===== src/rtl/ivl_uvm_arb_pkg.sv =====
// Shared types and helpers for the ivl_uvm round-robin arbiter.
//   arb_state_e : arbiter FSM state (IDLE / BUSY)
//   rr_next     : round-robin pointer increment with wrap at n-1
package ivl_uvm_arb_pkg;

    typedef enum logic {
        ARB_IDLE = 1'b0,
        ARB_BUSY = 1'b1
    } arb_state_e;

    // Next pointer after a grant to 'ptr'; wraps n-1 back to 0.
    function automatic int unsigned rr_next(input int unsigned ptr, input int unsigned n);
        return (ptr + 32'd1 >= n) ? 32'd0 : ptr + 32'd1;
    endfunction

endpackage


===== src/rtl/ivl_uvm_rr_pick.sv =====
// Combinational round-robin picker.
// Finds the first set bit of req scanning ptr, ptr+1, ..., N-1, 0, ... .
//   req    : request vector
//   ptr    : scan start position
//   onehot : one-hot winner (all-zero when no request)
//   idx    : binary index of the winner (0 when no request)
//   any    : at least one request present
module ivl_uvm_rr_pick
    import ivl_uvm_arb_pkg::*;
#(
    parameter int unsigned N = 8
) (
    input  logic [N-1:0]         req,
    input  logic [$clog2(N)-1:0] ptr,
    output logic [N-1:0]         onehot,
    output logic [$clog2(N)-1:0] idx,
    output logic                 any
);

    localparam int unsigned IW = $clog2(N);
    localparam int unsigned W2 = 2 * N;

    logic [W2-1:0] dbl;
    logic [W2-1:0] lo_mask;
    logic [W2-1:0] masked;

    // Duplicating req and masking off bits below ptr turns the wrapped scan
    // into a plain lowest-set-bit search; the upper copy supplies the wrap.
    always_comb begin
        dbl     = {req, req};
        lo_mask = (W2'(1) << ptr) - W2'(1);
        masked  = dbl & ~lo_mask;
        any     = |req;
        idx     = '0;
        for (int i = int'(W2) - 1; i >= 0; i--) begin
            if (masked[i]) begin
                idx = (i >= int'(N)) ? IW'(i - int'(N)) : IW'(i);
            end
        end
        onehot = any ? (N'(1) << idx) : '0;
    end

endmodule


===== src/rtl/ivl_uvm_rr_arb.sv =====
// Round-robin arbiter feeding the OVL checker stage.
// Grants one of N requesters for one transfer; at most one grant bit is ever
// set and wr_val/wr_done are complementary decodes of one state flop.
//   clk         : clock, rising edge
//   reset       : asynchronous, active-high
//   req         : request vector
//   xfer_last   : final beat of the granted transfer (used in BUSY only)
//   arb_gnt_vec : registered one-hot grant, zero when idle
//   gnt_idx     : index of current / last grant
//   wr_val      : grant active
//   wr_done     : idle (always ~wr_val)
//   timeout     : one-cycle pulse on a hold-limit release
module ivl_uvm_rr_arb
    import ivl_uvm_arb_pkg::*;
#(
    parameter int unsigned N        = 8,
    parameter int unsigned MAX_HOLD = 16
) (
    input  logic                 clk,
    input  logic                 reset,
    input  logic [N-1:0]         req,
    input  logic                 xfer_last,
    output logic [N-1:0]         arb_gnt_vec,
    output logic [$clog2(N)-1:0] gnt_idx,
    output logic                 wr_val,
    output logic                 wr_done,
    output logic                 timeout
);

    localparam int unsigned IW = $clog2(N);
    localparam int unsigned CW = $clog2(MAX_HOLD);

    arb_state_e     state_q, state_d;
    logic [IW-1:0]  ptr_q, ptr_d;
    logic [CW-1:0]  cnt_q, cnt_d;
    logic [N-1:0]   gnt_d;
    logic [IW-1:0]  idx_d;
    logic           timeout_d;

    logic [N-1:0]   pick_onehot;
    logic [IW-1:0]  pick_idx;
    logic           pick_any;

    ivl_uvm_rr_pick #(.N(N)) u_pick (
        .req    (req),
        .ptr    (ptr_q),
        .onehot (pick_onehot),
        .idx    (pick_idx),
        .any    (pick_any)
    );

    // State, pointer, hold counter and output registers.
    always_ff @(posedge clk or posedge reset) begin
        if (reset) begin
            state_q     <= ARB_IDLE;
            ptr_q       <= '0;
            cnt_q       <= '0;
            arb_gnt_vec <= '0;
            gnt_idx     <= '0;
            timeout     <= 1'b0;
        end else begin
            state_q     <= state_d;
            ptr_q       <= ptr_d;
            cnt_q       <= cnt_d;
            arb_gnt_vec <= gnt_d;
            gnt_idx     <= idx_d;
            timeout     <= timeout_d;
        end
    end

    // Next-state and next-output logic.
    always_comb begin
        state_d   = state_q;
        ptr_d     = ptr_q;
        cnt_d     = cnt_q;
        gnt_d     = arb_gnt_vec;
        idx_d     = gnt_idx;
        timeout_d = 1'b0;
        case (state_q)
            ARB_IDLE: begin
                if (pick_any) begin
                    state_d = ARB_BUSY;
                    gnt_d   = pick_onehot;
                    idx_d   = pick_idx;
                    ptr_d   = IW'(rr_next(32'(pick_idx), N));
                    cnt_d   = '0;
                end
            end
            ARB_BUSY: begin
                // xfer_last and withdrawal outrank the hold limit, so a
                // coincident hold-limit hit does not pulse timeout.
                if (xfer_last || !req[gnt_idx]) begin
                    state_d = ARB_IDLE;
                    gnt_d   = '0;
                end else if (cnt_q == CW'(MAX_HOLD - 1)) begin
                    state_d   = ARB_IDLE;
                    gnt_d     = '0;
                    timeout_d = 1'b1;
                end else begin
                    cnt_d = cnt_q + CW'(1);
                end
            end
            default: begin
                state_d = ARB_IDLE;
                gnt_d   = '0;
            end
        endcase
    end

    assign wr_val  = (state_q == ARB_BUSY);
    assign wr_done = (state_q == ARB_IDLE);

endmodule


===== config.mk =====
export PLATFORM = asap7
export DESIGN_NAME = ivl_uvm_rr_arb
export DESIGN_NICKNAME = d
export VERILOG_FILES = /design/src/rtl/ivl_uvm_arb_pkg.sv /design/src/rtl/ivl_uvm_rr_pick.sv /design/src/rtl/ivl_uvm_rr_arb.sv
export SDC_FILE = /design/constraint.sdc
export NUM_CORES = 1
export LEC_CHECK = 0
export BUFFER_PORTS_ARGS = -buffer_cell BUFx2_ASAP7_75t_R
export CORE_UTILIZATION = 57
export CORNER = TC
export DETAILED_ROUTE_END_ITERATION = 6
export PLACE_DENSITY_LB_ADDON = 0.1
export REMOVE_ABC_BUFFERS = 1
export SLEW_MARGIN = 5
export SYNTH_ARGS = -nofsm -noshare
export SYNTH_HDL_FRONTEND = slang
export SYNTH_HIERARCHICAL = 1
export SYNTH_MINIMUM_KEEP_SIZE = 0
export SYNTH_SLANG_ARGS = --single-unit

===== constraint.sdc =====
# times in ps, capacitances in fF
create_clock -name clk -period 420 [get_ports clk]
set_clock_uncertainty 5 [all_clocks]
set_input_delay 63 -clock clk [delete_from_list [all_inputs] [get_ports clk]]
set_output_delay 63 -clock clk [all_outputs]
set_load 2 [all_outputs]

==> metrics list, run 1 <==
- Worst Hold Margin: 45.5 ps
* Headroom to the max-slew limit: between 40% and 50%
- Number of buffers on the longest clock path: 2
- Wire length of the first global-routing pass: 675 um
* Net Switching: 0.000179 W
- Row generation in the floorplan step produced 22 rows.
- At the end of routability-driven placement, the weighted congestion stood at 0.479.
* Non-filler instance count after layout: 258
* Final WL: 407 um
- STA classifies the critical path startpoint as a flip-flop.
* Post-synthesis async set-or-reset flop share: 100%
- Data on the critical path is required at its endpoint by 450 ps.
- Sequential cells were found to cover 34.0% of the synthesized design area.
- Count of port buffers added during placement: 24
* Post-DP Area: 25.6 um2
* Initial standard-cell utilization of the core: 60.4%
- The synthesized design contains 20 register bits.
* Final critical delay including setup and external delays: 353 ps
- Setup fix buffers added after clock tree synthesis: 0
* Max-Cap Viols: 0
* Sequential share of power: between 20% and 30%
- In the global route stage, overall resource usage came out at 7.53%.
- Max Clk Rate: 2.83 GHz
- At the pin with the least slew margin, the transition time is 172 ps.
- After layout, the worst path uses 84.1% of the clock period.
- Net switching share of the total power: between 40% and 50%
- Entering global routing, the biggest net connects 21 pins.
* RSZ-0062 raised after global routing: no
* Total via count in the routed design: 1692
* Cell count after placement: approximately 250
- Cell internal power was estimated by the tool at about 0.0002 W.
- TritonCTS created 3 clock buffers.
- Clock tree synthesis found a total of 20 sinks.
- Setup violation total in the final timing report: 0
- Slowest Stage Delay on Critical Path: 62 ps
- Crit Path Class: flip-flop to flip-flop
- DRT iter0 DRCs: between 40 and 50
- Routed via count divided by cell count: 6.56
- DR pass1 iterations: 3
* Setup TNS Final: 0 ps
- Category of cells accounting for the largest share of critical-path delay: compound AO/OA/AOI/OAI gates
- Unique cell type count in the Yosys netlist: 38
- In this run the worst path has a maximum fanout of 11.
* Power share of the combinational group: between 60% and 70%
- Final nets: 226
* Vias in the first global route: 1567
* Outcome: finished, final reports clean
* Max-slew violation total from the final report: 0
* Yosys warning count: 33
- The number of hold buffers added after CTS was 0.
- Global routing finished with a remaining overflow of 0.
- Together, buffers and inverters on the worst path number 1.
* Number of top-level design ports: 25
- CP Cell Sequence: INVx1, AND2x2, AO221x1, OA211x2, AO21x2, AND2x2, XNOR2x2, NAND2x1, OA21x2
* Fraction of final layout cells sized beyond drive strength 1: between 30 and 40%
- After detailed routing, the average wire length per cell comes to 1.58 um.
* Cell repeated most along the worst path: AND2x2
- Leading cell types in the layout, fill and taps excluded: INVx1 (29), BUFx2 (27), DFFASRHQNx1 (20), TIEHIx1 (20), OA21x2 (10)
- Gate Count Post-Synth: 173
- Number of levels the H-tree was split into: 1
- The count of nets left with antenna violations once routing finished came out at 0.
- The worst-case IR drop observed on VDD is 4.03 mV.
* Syn avg cell area: 0.129 um2
- Static power due to leakage: 16.6 nW
- CTS tree: built
- The tree is rooted in a BUFx2.
- Final antenna diode count: 0
- The floorplan step defined a die boundary enclosing 68.1 um2.
- At the worst endpoint, the arrival time is around 380 ps.
- Post-DP HPWL: about 320 um
- Of the total power, the clock network draws 7.1%.
- Type of element capturing the critical path: flip-flop
- From synthesis to final layout, the design area changed by 16.0%.
- Cell Pwr Density: 14800 nW/um2
- Mapped cell area: 22.3 um2
- Path class of the lowest-slack min-delay path: primary input to asynchronous set/reset pin
- After routing the design area is 25.9 um2.
- Leaving out fill and tap cells, the most frequent cell in the layout is INVx1.
* Critical-path cell with the highest stage delay: DFFASRHQNx1
* Core Footprint: 36.9 um2
- Final hold viol count: 0
* Leading register cell type out of synthesis: DFFASRHQNx1
- The floorplan step set the die height to 8.25 um.
* Resize count post-CTS: 0
- DRC: 0
- At the later pin of the worst-skew pair, clock insertion delay measures 48 ps.
* DIE WIDTH: just over 8 um
- Clk pin slew, worst setup/hold paths: between 30 and 40 ps
[path summary, 6_finish.rpt]
path / slack (ps) / cells past startpoint / end / from
max in group asynchronous: 332 / 2 / gnt_idx[0] / reset
worst max register to register: 67 / 9 / ptr_q[1] / ptr_q[1]
worst min-delay path: 45 / 2 / arb_gnt_vec[6] / reset
min in group clk: 58 / 4 / timeout / xfer_last
worst max-delay path: 67 / 9 / ptr_q[1] / ptr_q[1]
worst min register to register: 60 / 1 / timeout / cnt_q[3]
[Yosys cell counts (all sizes together) (7+ instances only)]
| cell | n | area (um2) |
|---|---|---|
| OR2 | 8 | 0.700 |
| AND3 | 9 | 0.787 |
| NOR2 | 8 | 0.700 |
| OR3 | 8 | 0.700 |
| AND2 | 9 | 0.787 |
| NAND2 | 8 | 0.758 |
| OA21 | 10 | 1.02 |
| AO32 | 9 | 1.05 |
| DFFASRHQN | 20 | 7.58 |
| INV | 34 | 1.65 |
| AOI211 | 7 | 1.22 |
| AO21 | 8 | 0.729 |
[cell families after synthesis]
logic type / count (synthesis) / synth area share [%]
flip-flops: 20 / 34.0
AO/OA/AOI/OAI: 52 / 29.1
other: 1 / 0.196
buffers and inverters: 40 / 10.1
AND/OR/NAND/NOR: 59 / 25.9
XOR/XNOR: 1 / 0.719
[metrics by stage]
stage               setup slack [ps]  power [W]  utilization [%]
floorplan                       88.5   0.000316                -
global placement                77.9   0.000355             69.3
detailed placement              72.8   0.000358             69.3
CTS                             69.1   0.000384             70.1
global route                    61.3   0.000398             70.1
finish                          66.6   0.000383             70.1
[registers in the layout, indices dropped and copies added (netlist names)]
| signal | flops |
|---|---|
| wr_val | 1 |
| timeout | 1 |
| gnt_idx | 3 |
| cnt_q | 4 |
| ptr_q | 3 |
| arb_gnt_vec | 8 |
[metal layers]
layer / vias to the layer above / routed length [um] / track usage, %
M7: - / 0 / 0
M6: 0 / 0 / 0
M5: 0 / 16 / 2.51
M4: 16 / 34 / 1.97
M3: 83 / 208 / 15.5
M2: 926 / 147 / 16.7
M1: 667 / - / -
[cell type report]
class	count	area (um2)
fill	219	11.0
timing repair buffer	24	1.75
tie	20	0.875
tap	44	1.28
clock inverter	1	0.0729
inverter	34	1.65
sequential	20	7.58
multi-input combinational	112	12.4
clock buffer	3	0.219
[power by group through the flow]
stage                Clock, W  Sequential [W]  Combinational [W]
global route        0.0000290        0.000104           0.000265
detailed placement          0        0.000105           0.000253
floorplan                   0        0.000103           0.000213
CTS                 0.0000275        0.000103           0.000254
finish              0.0000274        0.000103           0.000253
global placement            0        0.000104           0.000250
Power figures use the tool's default switching activity.
==> run 2: changes to the inputs <==
- clock period: 420 -> 336 ps (I/O delays scaled with it)
==> run 2 against run 1 <==
Compared with the run above:
- critical endpoint unchanged
- first-iteration DRC count is 14% lower
- highest routed layer unchanged
- final cell count is 2.7% higher
- utilization is 1.7 points higher
- routed wire length is 3.9% higher
- hold slack worse by 14 ps
- register-to-register slack worse by 56 ps
- flip-flop and latch count stayed put
- non-clock buffer count is 7 higher
- global-route usage is 0.42 points higher
- largest power group unchanged
- critical path depth is 1 higher
- sequential power is 19% higher
==> metrics list, run 2 (synthesis results as in run 1) <==
- Headroom to the max-slew limit: 47.6% (was 46.4%)
* Type of element capturing the critical path: flip-flop (unchanged)
- The count of buffers from port buffering came to 24 (unchanged).
* Number of buffers on the longest clock path: 2 (unchanged)
- The cell count of the worst reg-to-reg path came to 10 (was 9).
- Clock root buffer master: BUFx2 (unchanged)
- Number of top-level design ports: 25 (unchanged)
* Largest registers ranked by flip-flop count: arb_gnt_vec (8), cnt_q (4) (unchanged)
* Core Footprint: 36.9 um2 (unchanged)
* Post-DP Area: 26.2 um2 (was 25.6 um2)
* Share of the cycle needed by the critical path after routing: 96.8% (was 84.1%)
* Cell Pwr Density: 18900 nW/um2 (was 14800 nW/um2)
- The count of final max-slew check failures is 0 (unchanged).
* Largest net degree at the start of global routing: 21 (unchanged)
- The post-CTS setup-driven buffer insertion count was 0 (unchanged).
- Max Clk Rate: 3.07 GHz (was 2.83 GHz)
* Largest register FFs: 8 (unchanged)
- Slew at the pin with the worst max-slew slack: 168 ps (was 172 ps)
* Outcome: finished, final reports clean (unchanged)
* Die height: 8.25 um (unchanged)
- The number of filler cells placed in the layout is 204 (was 219).
* Crit Path Class: flip-flop to flip-flop (unchanged)
- Vias in the first global route: 1623 (was 1567)
- Final hold viol count: 0 (unchanged)
- Fraction of final layout cells sized beyond drive strength 1: 38.9% (was 36.4%)
- The average vias per placed instance is 6.58 (was 6.56).
- The antenna cell count was 0 (unchanged).
- The violation count after the first detailed-route iteration was 36 (was 42).
- RSZ-0062 raised after global routing: no (unchanged).
- Resize count post-CTS: 0 (unchanged)
- Number of antenna-violating nets in the routed design: 0 (unchanged)
- Area enclosed by the die boundary: 68.1 um2 (unchanged)
- The level count of the clock H-tree is 1 (unchanged).
- Maximum fanout encountered on the critical timing path: 10 (was 11)
- CTS Sinks: 20 (unchanged)
* Maximum vdd drop: 6.32 mV (was 4.03 mV)
* Standard-cell rows: 22 (unchanged)
* WP data required: 367 ps (was 450 ps)
- Total track usage: 7.95% (was 7.53%)
* Total via count in the routed design: 1743 (was 1692)
- The reported leakage power is 17.4 nW (was 16.6 nW).
* CP Data Arrival Time: 357 ps (was 384 ps)
* Clk pin slew, worst setup/hold paths: 38 ps (was 40 ps)
- Leading cell types in the layout, fill and taps excluded: INVx1 (28), BUFx2 (27), DFFASRHQNx1 (20), TIEHIx1 (20), OA21x2 (10) (was INVx1 (29), BUFx2 (27), DFFASRHQNx1 (20), TIEHIx1 (20), OA21x2 (10)).
- The post-layout minimum cycle time was 325 ps (was 353 ps).
- Register with the most flip-flops: arb_gnt_vec (unchanged)
- Hold buffer count at cts: 0 (unchanged)
- The final net count was 233 (was 226).
- Initial standard-cell utilization of the core: 60.4% (unchanged)
* Post-DP HPWL: 338 um (was 317 um)
* DRC: 0 (unchanged)
* Number of buffers added by the clock tree synthesis step: 3 (unchanged)
- The signed area change from the synthesized netlist to the final layout came to 18.8% (was 16.0%).
- Reg-to-reg slack, setup: 11 ps (was 67 ps)
- The insertion delay of the later-clocked pin in the worst-skew pair was 48 ps (about the same).
* Wire length of the first global-routing pass: 709 um (was 675 um)
- CTS tree: built (unchanged)
- The horizontal die dimension came to 8.25 um (unchanged).
- The leftover overflow at the end of global routing is 0 (unchanged).
* Design area: 26.5 um2 (was 25.9 um2)
* DR pass1 iterations: 5 (was 3)
- The path type of the worst min-delay path was primary input to asynchronous set/reset pin (unchanged).
- The routability congestion estimate from global placement was 0.495 (was 0.479).
* Most frequent standard cell in the layout excluding fill and tap cells: INVx1 (unchanged)
* Max-Cap Viols: 0 (unchanged)
- Setup violation total in the final timing report: 0 (unchanged)
* Setup TNS Final: 0 ps (unchanged)
- Routed length per instance: 1.60 um (was 1.58 um)
- Final WL: 423 um (was 407 um)
- The kind of start point of the critical path is a flip-flop (unchanged).
-- run 2: cell types whose count changed in the layout (fill, tap and decap cells not counted) --
cell | before | now
INVx2 | 2 | 3
INVx1 | 29 | 28
BUFx3 | 0 | 7
-- run 2: area by class of cell --
class	instances	area [um2]	share of cell area, %
Tie cell	20	0.875	3.30
Clock inverter	1	0.0729	0.275
Timing Repair Buffer	31	2.36	8.92
Multi-Input combinational cell	112	12.4	46.9
Clock buffer	3	0.219	0.826
Inverter	34	1.66	6.28
Sequential cell	20	7.58	28.6
Tap cell	44	1.28	4.85
-- run 2: path summary, 6_finish.rpt --
| kind | end | from |
|---|---|---|
| worst max-delay path | ptr_q[1] | ptr_q[0] |
| worst min-delay path | arb_gnt_vec[6] | reset |
| worst max register to register | ptr_q[1] | ptr_q[0] |
| worst min register to register | arb_gnt_vec[2] | arb_gnt_vec[2] |
| max in group asynchronous | cnt_q[1] | reset |
| min in group clk | cnt_q[3] | xfer_last |
-- run 2: through the flow --
stage / total power, W / cells / hold WS, ps / utilization [%] / worst slack [ps]
global placement: 0.000461 / 261 / 62.2 / 70.9 / 13.3
finish: 0.000500 / 265 / 31.8 / 71.8 / 10.7
global route: 0.000519 / 265 / 33.6 / 71.8 / 4.29
CTS: 0.000500 / 265 / 33.5 / 71.7 / 6.09
floorplan: 0.000395 / 186 / 60.1 / - / 4.46
detailed placement: 0.000467 / 261 / 63.3 / 70.9 / 9.34
-- run 2: critical path, cell delays in order, from the launching register on --
cell         delay [ps]
DFFASRHQNx1          64
INVx1                27
BUFx3                28
NAND2x1              13
OR3x1                31
AO222x2              44
NAND2x2              20
INVx4                17
XNOR2x2              29
NAND2x1              10
OA21x2               24
-- run 2: routing by layer --
| metal | up-vias | GRT usage, % | routed length, um |
|---|---|---|---|
| M3 | 139 | 16.5 | 216 |
| M4 | 18 | 1.90 | 46 |
| M2 | 905 | 17.8 | 144 |
| M6 | 0 | 0 | 0 |
| M1 | 681 | - | - |
| M7 | - | 0 | 0 |
| M5 | 0 | 2.38 | 17 |
-- run 2: power breakdown --
part	internal [W]	switching, W	total, W
sequential	0.000102	0.0000211	0.000123
clock	0.0000105	0.0000232	0.0000338
combinational	0.000158	0.000186	0.000344
total	0.000270	0.000230	0.000500
==> run 3: changes to the inputs <==
- RECOVER_POWER: not set -> 25
- SYNTH_HIERARCHICAL: 1 -> not set
- SYNTH_MINIMUM_KEEP_SIZE: 0 -> not set
==> run 3 against run 2 <==
Compared with the run above:
- hold slack got worse by 13 ps
- total power fell by 11%
- highest routed layer unchanged
- largest cell class unchanged
- critical path type unchanged
- clock power increased by 19%
==> metrics list, run 3 <==
- Outcome: finished, final reports clean (unchanged).
* Post-synthesis async set-or-reset flop share: 100% (unchanged)
* Crit start category: flip-flop (unchanged)
- Vias in the first global route: 1453 (was 1623)
- The insertion delay of the later-clocked pin in the worst-skew pair was 47 ps (was 48 ps).
- FF+latch count, synth: 20 (unchanged)
- The fraction of power spent switching nets came to 44.7% (was 46.1%).
- Global placer's final weighted congestion: 0.527 (was 0.495)
- The cell with the most instances after synthesis is INVx1 (unchanged).
* Sequential share of power: 26.0% (was 24.6%)
- Largest net degree at the start of global routing: 21 (unchanged)
- WP data required: 373 ps (was 367 ps)
* CP Cell Sequence: NAND2x1, OA211x2, OR3x1, AO21x1, OR3x1, AO32x1 (was INVx1, BUFx3, NAND2x1, OR3x1, AO222x2, NAND2x2, INVx4, XNOR2x2, NAND2x1, OA21x2)
- Largest registers ranked by flip-flop count: arb_gnt_vec (8), cnt_q (4) (unchanged).
* Max-slew violation total from the final report: 0 (unchanged)
- Commonest cells in the synthesized netlist: INVx1 (28), DFFASRHQNx1 (20), AO21x1 (13), NAND2x1 (10) (was INVx1 (29), DFFASRHQNx1 (20), OA21x2 (10)).
- Net Switching: 0.000200 W (was 0.000230 W)
* Most frequent standard cell in the layout excluding fill and tap cells: INVx1 (unchanged)
- Max Clk Rate: 3.26 GHz (was 3.07 GHz)
- Fraction of final layout cells sized beyond drive strength 1: 31.2% (was 38.9%)
- The DRC violations left came to 0 (unchanged).
* Standard-cell rows: 21 (was 22)
- The most frequent cell on the critical path was OR3x1 (was NAND2x1).
* Area enclosed by the die boundary: 64.3 um2 (was 68.1 um2)
- Critical-path cell with the highest stage delay: DFFASRHQNx1 (unchanged)
- The final number of hold-violating endpoints is 0 (unchanged).
- The share of the synthesized area in compound gates (AO/OA/AOI/OAI) was 29.2% (was 29.1%).
* Initial standard-cell utilization of the core: 61.3% (was 60.4%)
- Final critical delay including setup and external delays: 307 ps (was 325 ps)
* Routed length per instance: 1.60 um (about the same)
- The primary flip-flop cell chosen by synthesis mapping is DFFASRHQNx1 (unchanged).
- Register with the most flip-flops: arb_gnt_vec (unchanged)
* Top-area cell type share of the netlist area: 36.7% (was 34.0%)
- The final instance area is 24.2 um2 (was 26.5 um2).
- Final antenna diode count: 0 (unchanged)
- CTS tree: built (unchanged)
* Clk pin slew, worst setup/hold paths: 34 ps (was 38 ps)
* Final nets: 214 (was 233)
- RSZ-0062 raised after global routing: no (unchanged).
- The cell area after synthesis is 20.6 um2 (was 22.3 um2).
- Share of the cycle needed by the critical path after routing: 91.2% (was 96.8%)
* Setup violation total in the final timing report: 0 (unchanged)
* Total track usage: 7.83% (was 7.95%)
- Max-Cap Viols: 0 (unchanged)
- The cell-internal power is 0.000247 W (was 0.000270 W).
- The post-synthesis share of cell area spent on xor and xnor gates came to 0% (was 0.719%).
- The total I/O pin count came to 25 (unchanged).
- CTS Sinks: 20 (unchanged)
* Total via count in the routed design: 1577 (was 1743)
* Count of port buffers added during placement: 24 (unchanged)
- The placed wire-length estimate came to 333 um (was 338 um).
- The register area share after synthesis came to 36.7% (was 34.0%).
* Core Footprint: 33.7 um2 (was 36.9 um2)
* Utilization after layout: 72.0% (was 71.8%)
- The start-to-end type of the worst setup path is flip-flop to flip-flop (unchanged).
- Number of antenna-violating nets in the routed design: 0 (unchanged)
* Cell count after placement: 240 (was 261)
* Slowest Stage Delay on Critical Path: 98 ps (was 64 ps)
- Headroom to the max-slew limit: 49.5% (was 47.6%)
* Yosys warning count: 1 (was 33)
* Leading cell types in the layout, fill and taps excluded: INVx1 (28), BUFx2 (27), DFFASRHQNx1 (20), TIEHIx1 (20), AO21x1 (13) (was INVx1 (28), BUFx2 (27), DFFASRHQNx1 (20), TIEHIx1 (20), OA21x2 (10))
- Syn avg cell area: 0.131 um2 (was 0.129 um2)
- Largest register FFs: 8 (unchanged)
- The number of CTS-inserted buffers was 3 (unchanged).
* Wire length of the first global-routing pass: 658 um (was 709 um)
- Die height: 8.02 um (was 8.25 um)
* Setup TNS Final: 0 ps (unchanged)
- The violation count after the first detailed-route iteration came to 37 (was 36).
- DIE WIDTH: 8.02 um (was 8.25 um)
* Clock share of power: 9.0% (was 6.8%)
* Resize count post-CTS: 0 (unchanged)
- The synthesized netlist cell count came to 158 (was 173).
- Type of element capturing the critical path: flip-flop (unchanged)
- The basic-gate share of the synthesized area counting and, or, nand and nor cells came to 23.1% (was 25.9%).
- Dominant combinational cell family by area after synthesis: compound AO/OA/AOI/OAI gates (unchanged)
- Aggregate global routing overflow: 0 (unchanged)
- The reported leakage power was 15.5 nW (was 17.4 nW).
- Largest cells by area after synthesis: DFFASRHQNx1 (37%), INVx1 (5.9%), AO21x1 (5.5%), NAND2x1 (4.2%), OA211x2 (4.0%) (was DFFASRHQNx1 (34%), INVx1 (5.7%), AOI211x1 (5.5%), AO32x1 (4.7%), OA21x2 (4.6%)).
* Setup fix buffers added after clock tree synthesis: 0 (unchanged)
- Unique cell type count in the Yosys netlist: 32 (was 38)
- The path type of the worst min-delay path is primary input to flip-flop (was primary input to asynchronous set/reset pin).
- Slew at the pin with the worst max-slew slack: 162 ps (was 168 ps)
- The share of total power in combinational logic is 65.0% (was 68.7%).
- The final standard cell count with taps included and fillers excluded came to 244 (was 265).
- The placement-stage cell area is 23.9 um2 (was 26.2 um2).
- Worst path bufs/invs: 0 (was 3)
* Category of cells accounting for the largest share of critical-path delay: compound AO/OA/AOI/OAI gates (was simple AND/OR/NAND/NOR gates)
- The signed area change from the synthesized netlist to the final layout is 17.5% (was 18.8%).
* Biggest area consumer among synthesized cells: DFFASRHQNx1 (unchanged)
- The critical path data arrival time was 344 ps (was 357 ps).
- Synthesized-area fraction occupied by adder cells: 0% (unchanged)
* Maximum fanout encountered on the critical timing path: 10 (unchanged)
- The cell area power density came to 18400 nW/um2 (was 18900 nW/um2).
- DR pass1 iterations: 4 (was 5)
- The maximum number of buffers from clock root to sink came to 2 (unchanged).
* Final WL: 391 um (was 423 um)
- The maximum vdd drop is 5.12 mV (was 6.32 mV).
- Clock root buffer master: BUFx2 (unchanged)
* Number of levels the H-tree was split into: 1 (unchanged)
- Routed via count divided by cell count: 6.46 (was 6.58)
- The count of hold buffers inserted by post-cts repair came to 0 (unchanged).
[run 3: worst reg2reg max path, stage by stage, from the launching register on]
cell and delay (ps):
DFFASRHQNx1 98, NAND2x1 16, OA211x2 37, OR3x1 31, AO21x1 42, OR3x1 39, AO32x1 33
[run 3: final timing paths]
path,startpoint,to,slack [ps],depth (start not counted)
setup / recovery,gnt_idx[1],cnt_q[2],29,6
hold / removal,xfer_last,timeout,18,3
setup reg to reg,gnt_idx[1],cnt_q[2],29,6
hold reg to reg,arb_gnt_vec[7],arb_gnt_vec[7],50,1
max in group asynchronous,reset,arb_gnt_vec[7],263,2
min in group asynchronous,reset,cnt_q[3],33,2
[run 3: layer usage]
metal / vias to the layer above / share of wire (%) / track usage (%) / wire, um
M6: 0 / 0 / 0 / 0
M3: 92 / 52 / 16.8 / 203
M7: - / 0 / 0 / 0
M4: 8 / 10 / 2.14 / 41
M5: 0 / 2.6 / 2.63 / 10
M1: 618 / - / - / -
M2: 859 / 35 / 16.5 / 136
[run 3: stage by stage]
step	hold slack, ps	worst slack [ps]	power, W
5_1_grt	15.6	18.5	0.000466
4_1_cts	17.3	29.4	0.000449
6_report	18.3	29.5	0.000447
2_1_floorplan	50.1	14.1	0.000347
3_5_place_dp	51.8	26.3	0.000411
3_3_place_gp	51.8	24.7	0.000405
[run 3: kinds of logic after synthesis]
logic type | Yosys count
other | 1
flip-flops | 20
buffers and inverters | 36
AND/OR/NAND/NOR | 49
AO/OA/AOI/OAI | 52
[run 3: layout make-up]
class / instances / area [um2]
Tie cell: 20 / 0.875
Clock buffer: 4 / 0.394
Multi-Input combinational cell: 101 / 10.8
Sequential cell: 20 / 7.58
Timing Repair Buffer: 28 / 2.10
Tap cell: 42 / 1.22
Fill cell: 190 / 9.43
Inverter: 29 / 1.28
[run 3: power by group through the flow]
stage               logic, W  registers (W)  clock network, W
floorplan           0.000214       0.000134                 0
global placement    0.000286       0.000118                 0
detailed placement  0.000292       0.000119                 0
CTS                 0.000292       0.000117         0.0000405
global route        0.000305       0.000118         0.0000427
finish              0.000291       0.000116         0.0000402
